File: src/rtl/irq_source_ctrl_if.sv
// irq_source_ctrl_if: request/handshake bundle between the
// interrupt source controller and its surroundings.
interface irq_source_ctrl_if;
  logic [1:0] irq_raw;
  logic       int_taken;
  logic       eret;
  logic [1:0] interrupt;
  logic [1:0] pending;
  logic       busy;
  logic [7:0] drop_cnt;

  modport master (
    output irq_raw,
    output int_taken,
    output eret,
    input  interrupt,
    input  pending,
    input  busy,
    input  drop_cnt
  );

  modport slave (
    input  irq_raw,
    input  int_taken,
    input  eret,
    output interrupt,
    output pending,
    output busy,
    output drop_cnt
  );
endinterface

File: src/rtl/irq_source_ctrl.sv
// irq_source_ctrl: sync + debounce two raw request lines, latch
// edges as pending, issue one request at a time to the pipeline.
module irq_source_ctrl #(
  parameter int unsigned DEB_CYCLES = 4
) (
  input logic              clk,
  input logic              rst,
  irq_source_ctrl_if.slave bus
);

  typedef enum logic [1:0] {
    IDLE = 2'd0,
    REQ  = 2'd1,
    SVC  = 2'd2
  } state_t;

  localparam logic [7:0] DEB_MAX  = 8'(DEB_CYCLES);
  localparam logic [7:0] DEB_LAST = 8'(DEB_CYCLES - 1);

  logic [1:0]      s1;
  logic [1:0]      s2;
  logic [1:0][7:0] cnt;
  logic [1:0]      ev;

  state_t     state_q;
  state_t     state_d;
  logic [1:0] int_q;
  logic [1:0] int_d;
  logic [1:0] clr;
  logic [1:0] pend_q;
  logic [1:0] pend_d;
  logic [1:0] drop_vec;
  logic [7:0] drop_q;
  logic [7:0] drop_d;
  logic [8:0] drop_sum;

  // two-flop synchronizer for the asynchronous raw lines
  always_ff @(posedge clk) begin
    if (rst) begin
      s1 <= '0;
      s2 <= '0;
    end else begin
      s1 <= bus.irq_raw;
      s2 <= s1;
    end
  end

  // per-line debounce counter, saturating at DEB_CYCLES
  always_ff @(posedge clk) begin
    if (rst) begin
      cnt <= '0;
    end else begin
      for (int i = 0; i < 2; i++) begin
        if (!s2[i])
          cnt[i] <= 8'd0;
        else if (cnt[i] != DEB_MAX)
          cnt[i] <= cnt[i] + 8'd1;
      end
    end
  end

  // one event per debounced high period
  always_comb begin
    ev = '0;
    for (int i = 0; i < 2; i++)
      ev[i] = s2[i] && (cnt[i] == DEB_LAST);
  end

  // service FSM: issue, wait for take, wait for eret
  always_comb begin
    state_d = state_q;
    int_d   = int_q;
    clr     = '0;
    unique case (state_q)
      IDLE: begin
        if (|pend_q) begin
          clr     = pend_q[1] ? 2'b10 : 2'b01;
          int_d   = clr;
          state_d = REQ;
        end
      end
      REQ: begin
        if (bus.int_taken) begin
          int_d   = 2'b00;
          state_d = SVC;
        end
      end
      SVC: begin
        int_d = 2'b00;
        if (bus.eret)
          state_d = IDLE;
      end
      default: begin
        int_d   = 2'b00;
        state_d = IDLE;
      end
    endcase
  end

  // pending latch (set beats clear) and saturating drop count
  always_comb begin
    pend_d   = (pend_q & ~clr) | ev;
    drop_vec = ev & pend_q & ~clr;
    drop_sum = {1'b0, drop_q}
             + 9'(drop_vec[0])
             + 9'(drop_vec[1]);
    drop_d   = (drop_sum > 9'd255) ? 8'hff
                                   : drop_sum[7:0];
  end

  // state, output and bookkeeping registers
  always_ff @(posedge clk) begin
    if (rst) begin
      state_q <= IDLE;
      int_q   <= '0;
      pend_q  <= '0;
      drop_q  <= '0;
    end else begin
      state_q <= state_d;
      int_q   <= int_d;
      pend_q  <= pend_d;
      drop_q  <= drop_d;
    end
  end

  assign bus.interrupt = int_q;
  assign bus.pending   = pend_q;
  assign bus.busy      = (state_q != IDLE);
  assign bus.drop_cnt  = drop_q;

endmodule

File: src/flat_wrapper.sv
// flat-port wrapper written by rule: the top's interface ports become plain ports
module irq_source_ctrl_flat 
#(
  parameter int unsigned DEB_CYCLES = 4
)
  (clk, rst, bus_irq_raw, bus_int_taken, bus_eret, bus_interrupt, bus_pending, bus_busy, bus_drop_cnt);
  irq_source_ctrl_if bus_i ();
  input logic clk;
  input logic rst;
  input wire logic [$bits(bus_i.irq_raw)-1:0] bus_irq_raw;
  input wire logic [$bits(bus_i.int_taken)-1:0] bus_int_taken;
  input wire logic [$bits(bus_i.eret)-1:0] bus_eret;
  output wire logic [$bits(bus_i.interrupt)-1:0] bus_interrupt;
  output wire logic [$bits(bus_i.pending)-1:0] bus_pending;
  output wire logic [$bits(bus_i.busy)-1:0] bus_busy;
  output wire logic [$bits(bus_i.drop_cnt)-1:0] bus_drop_cnt;
  assign bus_i.irq_raw = bus_irq_raw;
  assign bus_i.int_taken = bus_int_taken;
  assign bus_i.eret = bus_eret;
  assign bus_interrupt = bus_i.interrupt;
  assign bus_pending = bus_i.pending;
  assign bus_busy = bus_i.busy;
  assign bus_drop_cnt = bus_i.drop_cnt;
  irq_source_ctrl #(.DEB_CYCLES(DEB_CYCLES)) u_core (.clk(clk), .rst(rst), .bus(bus_i));
endmodule
File: config.mk
export PLATFORM = asap7
export DESIGN_NAME = irq_source_ctrl_flat
export DESIGN_NICKNAME = d
export VERILOG_FILES = /design/src/rtl/irq_source_ctrl_if.sv /design/src/rtl/irq_source_ctrl.sv /design/src/flat_wrapper.sv
export SDC_FILE = /design/constraint.sdc
export NUM_CORES = 1
export LEC_CHECK = 0
export BUFFER_PORTS_ARGS = -buffer_cell BUFx2_ASAP7_75t_R
export CAP_MARGIN = 20
export CORE_MARGIN = 1
export CORE_UTILIZATION = 47
export CORNER = BC
export CTS_CLUSTER_SIZE = 25
export DETAILED_ROUTE_END_ITERATION = 8
export PLACE_DENSITY = 0.68
export SYNTH_ARGS = -nofsm -noshare
export SYNTH_HDL_FRONTEND = slang
export SYNTH_SLANG_ARGS = --single-unit
File: constraint.sdc
# times in ps, capacitances in fF
create_clock -name clk -period 275 [get_ports clk]
set_input_delay 27.5 -clock clk [delete_from_list [all_inputs] [get_ports clk]]
set_output_delay 27.5 -clock clk [all_outputs]
set_load 0.5 [all_outputs]
# Yosys cells after proc, flatten, opt, wreduce, memory -nomap -nowiden

Cells that the tools add are included.

Output and inout bits: 13
Register bits: 34
Word-level logic and storage cells: 49
Input port bits: 6

Magnitude comparators: 1
Add/subtract/negate cells: 4
Reduce and logical (&&, ||, !) cells: 9
Bitwise logic cells: 7
Equal/unequal tests: 9
Mux-type cells: 11

Operators by type and width:

| operator                                                      | count |
|---|---|
| adder 8 x 1 -> 8 bit, second input constant                   | 2 |
| equality test 8 x 2 -> 1 bit, second input constant           | 2 |
| two-way mux 2 bit                                             | 8 |
| != test 8 x 3 -> 1 bit, second input constant                 | 2 |
| adder 8 x 1 -> 9 bit                                          | 1 |
| adder 9 x 1 -> 9 bit                                          | 1 |
| greater-than comparator 9 x 8 -> 1 bit, second input constant | 1 |
| two-way mux 8 bit                                             | 1 |
| AND 2 bit                                                     | 3 |
| case mux 2 bit (3 select lines)                               | 1 |
| OR reduction 2 bit                                            | 3 |
| != test 2 bit, second input constant                          | 2 |
| case mux 2 bit (2 select lines)                               | 1 |
| AND reduction 3 bit                                           | 1 |
| equality test 2 x 1 -> 1 bit, second input constant           | 1 |
| equality test 2 bit, second input constant                    | 1 |
| logical AND 1 bit                                             | 2 |
| zero test 2 bit                                               | 1 |
| != test 2 x 1 -> 1 bit, second input constant                 | 1 |
| NOT 1 bit                                                     | 2 |
| NOT 2 bit                                                     | 1 |
| OR 2 bit                                                      | 1 |
| AND reduction 2 bit                                           | 1 |
| nonzero test 2 bit                                            | 1 |

# Longest topological paths before layout

Depth after elaboration: 9
Depth in mapped cells: 9
Depth with buffers taken out: 8

# Least setup slack after synthesis

OpenSTA, ideal clock, no wires.

Kind: register -> register
Start point: register u_core.state_q[0]
End point: register u_core.drop_q[5] (netlist: u_core.bus.drop_cnt[5])
Required time: 259.9 ps
Library setup time: 15.1 ps
Setup slack: 23.6 ps
Data arrival time: 236.3 ps
Stages on the path, launching flop included: 10
Cell sequence: DFFHQNx1 BUFx2 NAND3x1 AND4x1 AND5x1 FAx1 OR3x1 OR3x1 XNOR2x2 OA21x2

Word-level cells in the longest chain between the ends: 8

Ends and longest elaborated chain:

| item                                   | RTL line               | text |
|---|---|---|
| start, declared                        | irq_source_ctrl.sv:25  | `state_t state_q;` |
| start signal, assigned                 | irq_source_ctrl.sv:119 | `state_q <= state_d;` |
| zero test 2 bit (*)                    | irq_source_ctrl.sv:74  | `unique case (state_q)` |
| two-way mux 2 bit (*)                  | irq_source_ctrl.sv:74  |  |
| NOT 2 bit (*)                          | irq_source_ctrl.sv:103 | `drop_vec = ev & pend_q & ~clr;` |
| AND 2 bit (*)                          | irq_source_ctrl.sv:103 |  |
| adder 8 x 1 -> 9 bit                   | irq_source_ctrl.sv:105 | `+ 9'(drop_vec[0])` |
| adder 9 x 1 -> 9 bit (*)               | irq_source_ctrl.sv:106 | `+ 9'(drop_vec[1]);` |
| greater-than comparator 9 x 8 -> 1 bit | irq_source_ctrl.sv:107 | `drop_d = (drop_sum > 9'd255) ? 8'hff` |
| two-way mux 8 bit (*)                  | irq_source_ctrl.sv:107 |  |
| end signal, assigned                   | irq_source_ctrl.sv:122 | `drop_q <= drop_d;` |
| end, declared                          | irq_source_ctrl.sv:33  | `logic [7:0] drop_q;` |

Mark *: on every way between the ends. The rest lies on a longest branch, timed or not.
A chain may end at the register's enable or synchronous reset.

# Worst setup path after layout

Start point: register u_core.cnt[14] in the netlist's numbering
End point: register u_core.drop_q[5] (netlist: u_core.bus.drop_cnt[5])

Word-level cells in the longest chain between the ends: 7

Ends and longest elaborated chain:

| item                                   | RTL line               | text |
|---|---|---|
| start, declared                        | irq_source_ctrl.sv:22  | `logic [1:0][7:0] cnt;` |
| start signal, assigned by index        | irq_source_ctrl.sv:57  | `cnt[i] <= cnt[i] + 8'd1;` |
| equality test 8 x 2 -> 1 bit (*)       | irq_source_ctrl.sv:66  | `ev[i] = s2[i] && (cnt[i] == DEB_LAST);` |
| logical AND 1 bit (*)                  | irq_source_ctrl.sv:66  |  |
| AND 2 bit (*) (2 in a row)             | irq_source_ctrl.sv:103 |  |
| adder 9 x 1 -> 9 bit (*)               | irq_source_ctrl.sv:106 |  |
| greater-than comparator 9 x 8 -> 1 bit | irq_source_ctrl.sv:107 |  |
| two-way mux 8 bit (*)                  | irq_source_ctrl.sv:107 |  |

Marked as above.

==> qor.yml <==
grt_pass1_vias: 1555
clock_sinks: 34
hp-class: "in -> reg"
syn-num-nets: 188
fin_skew_ps: 3.76
clk_path_buf_depth: 2
ys.warnings.count: 1
synth.ff_latch_count: 34
ys_types: 27
worstPathMaxFanout: 4
route.detailed.drc: 0
cts_tree: "done"
area_delta_synth_final_pct: 15.0
start_util: 0.497
cp.required_ps: 306
netlist.area_leader.share: 0.421
grt_pass1_wl_microns: 655
clk_latency_ps: 38
slew-limit-headroom: 0.825
vias: 1601
dpl.hpwl_microns: 298
powerDensity_nw_per_um2: 11400
clk_pin_slew_ps: 23
wirelength_microns: 386
async_flop_share: 0
htreeDepth: 2
via_per_inst: 6.23
netlist_area_sq_um: 23.5
yosys-top-cells-area: "DFFHQNx1 (42%), AND3x1 (5.6%), INVx1 (5.0%), NAND2x1 (4.5%), OA21x2 (3.9%)"
first_iter_violations: 27
start_kind: "register"
core_area_sq_um: 47.4
hold_viol: 0
ios: 19
syn_inst: 181
finalMaxSlewViolations: 0
cts_resized: 0
synth_top_flop_cell: "DFFHQNx1"
gp_congestion: 0.525
hold_slack_ps: 6.85
dieArea_sq_um: 82.4
fin_setup_tns_ps: 0
grt.total_usage: 0.0637
root_buffer: "BUFx2"
leakagePower_nw: 16.7
fp.dieH_microns: 9.08
wl_per_cell_microns: 1.50
fmax_ghz: 4.10
firstDrtPassIters: 3
io_buffers: 18
grt_max_degree: 12
outcome: "completed"
final-setup-viol-count: 0
cts_post_setup_buffers_inserted: 0
path_class: "reg -> reg"
ir_worst_vdd_mv: 2.98
post-route-min-period_ps: 244
maxCapViolCount: 0
avgSynthCellArea_sq_um: 0.130
numCtsBuffers: 5
die_x_microns: 9.08
postRouteAntennaNets: 0
yosysSeqAreaShare: 0.421
tightestPinTransition_ps: 56.1
synth_largest_area_cell: "DFFHQNx1"
rsz0062_at_grt: "no"
endpoint_kind: "register"
r2r_slack_ps: 31
fin_nets: 213
num_antenna_cells: 0
arrival_ps: 275
finalCritPeriodShare: 0.886
rows: 25
gr-total-overflow: 0
power_uw: 309
drive_gt1_frac: 0.333
## power breakdown
group          leakage (nW)  switching [mW]  internal [mW]
clock                 0.478          0.0624         0.0506
sequential             5.59         0.00143          0.186
combinational          10.6         0.00470        0.00398
total                  16.7          0.0685          0.241
## Yosys cell counts (all sizes together), types with 2 or more instances
cell type / instances
DFFHQN: 34
AND3: 15
XNOR2: 2
AND2: 10
AOI21: 3
OR2: 7
AND4: 5
XOR2: 5
OR4: 5
AO21: 4
NOR3: 2
OA211: 2
OR5: 3
OR3: 10
NOR2: 7
NAND3: 2
OA21: 9
NAND2: 12
AND5: 6
BUF: 5
INV: 27
AOI221: 2
## cell type report
| cell class | count | area [sq um] |
|---|---|---|
| fill | 251 | 20.3 |
| timing repair buffer | 23 | 1.72 |
| clock buffer | 8 | 0.714 |
| tap | 50 | 1.46 |
| sequential | 34 | 9.91 |
| inverter | 27 | 1.18 |
| multi-input combinational | 115 | 12.1 |
## layer usage
layer / track usage / vias to the layer above / wire [microns]
M1: - / 667 / -
M2: 0.132 / 860 / 158
M4: 0.0321 / 14 / 29
M6: 0 / 0 / 0
M7: 0 / - / 0
M5: 0.0184 / 0 / 8
M3: 0.127 / 60 / 190
## worst max-delay path, stage by stage, from the launching register on
cell and delay [ps]:
DFFHQNx1 50, AND5x1 36, AND5x1 38, FAx1 27, OR3x1 28, OR3x1 23
XNOR2x2 21, OA21x2 15
## cell families (layout without fill, tap and decap cells)
logic type      after synthesis  after routing  share of synthesized area
buf+inv                      32             58                     0.0657
xor+xnor                      7              7                     0.0477
compound gates               23             23                      0.113
simple gates                 84             84                      0.343
flops                        34             34                      0.421
fa+ha+maj                     1              1                    0.00867
## sequential cells by signal, indices dropped and copies added (netlist names)
signal and flops:
u_core.bus.drop_cnt 8, u_core.bus.interrupt 2, u_core.bus.pending 2, u_core.cnt 16, u_core.s1 2, u_core.s2 2
u_core.state_q 2
## cell usage in the layout, fill, tap and decap left out
master and instances:
DFFHQNx1 34, AND5x1 6, AOI21x1 3, NOR2x1 7, BUFx2 25, AND3x1 15, NAND3x1 2, AOI221x1 2
BUFx4f 3, OAI22x1 1, OA211x2 2, XOR2x2 5, AO21x1 4, OA33x2 1, OR4x1 3, FAx1 1
OR3x1 10, NAND2x1 12, OR4x2 2, BUFx3 3, NOR3x1 2, XNOR2x2 2, INVx1 27, AND2x2 10
AND4x1 5, OR5x1 3, OR2x2 7, OAI21x1 1, OA21x2 9
## worst paths after layout
path / end / from / depth (start not counted)
min reg2reg: u_core.s2[0]$_SDFF_PP0_ / u_core.s1[0]$_SDFF_PP0_ / 1
max: u_core.bus.drop_cnt[5]$_SDFF_PP0_ / u_core.cnt[14]$_SDFFE_PP0P_ / 7
min: u_core.state_q[1]$_SDFFE_PP0P_ / bus_eret / 3
max reg2reg: u_core.bus.drop_cnt[5]$_SDFF_PP0_ / u_core.cnt[14]$_SDFFE_PP0P_ / 7
## stage by stage
stage                util  instances  setup WS, ps  cell area (sq um)
finish              0.571        257          31.3               27.1
global route        0.571        257          22.7               27.1
CTS                 0.571        257          30.8               27.1
detailed placement  0.553        247          29.4               26.2
global placement    0.553        247          31.8               26.2
floorplan               -        181          23.6               23.5
## repair_timing
item                                    4_1_cts  5_1_grt
hold buffers                                  2        0
endpoints found under the setup margin        0        0
endpoints found under the hold margin         2        0
No activity file was read; power rests on OpenSTA's default activity.
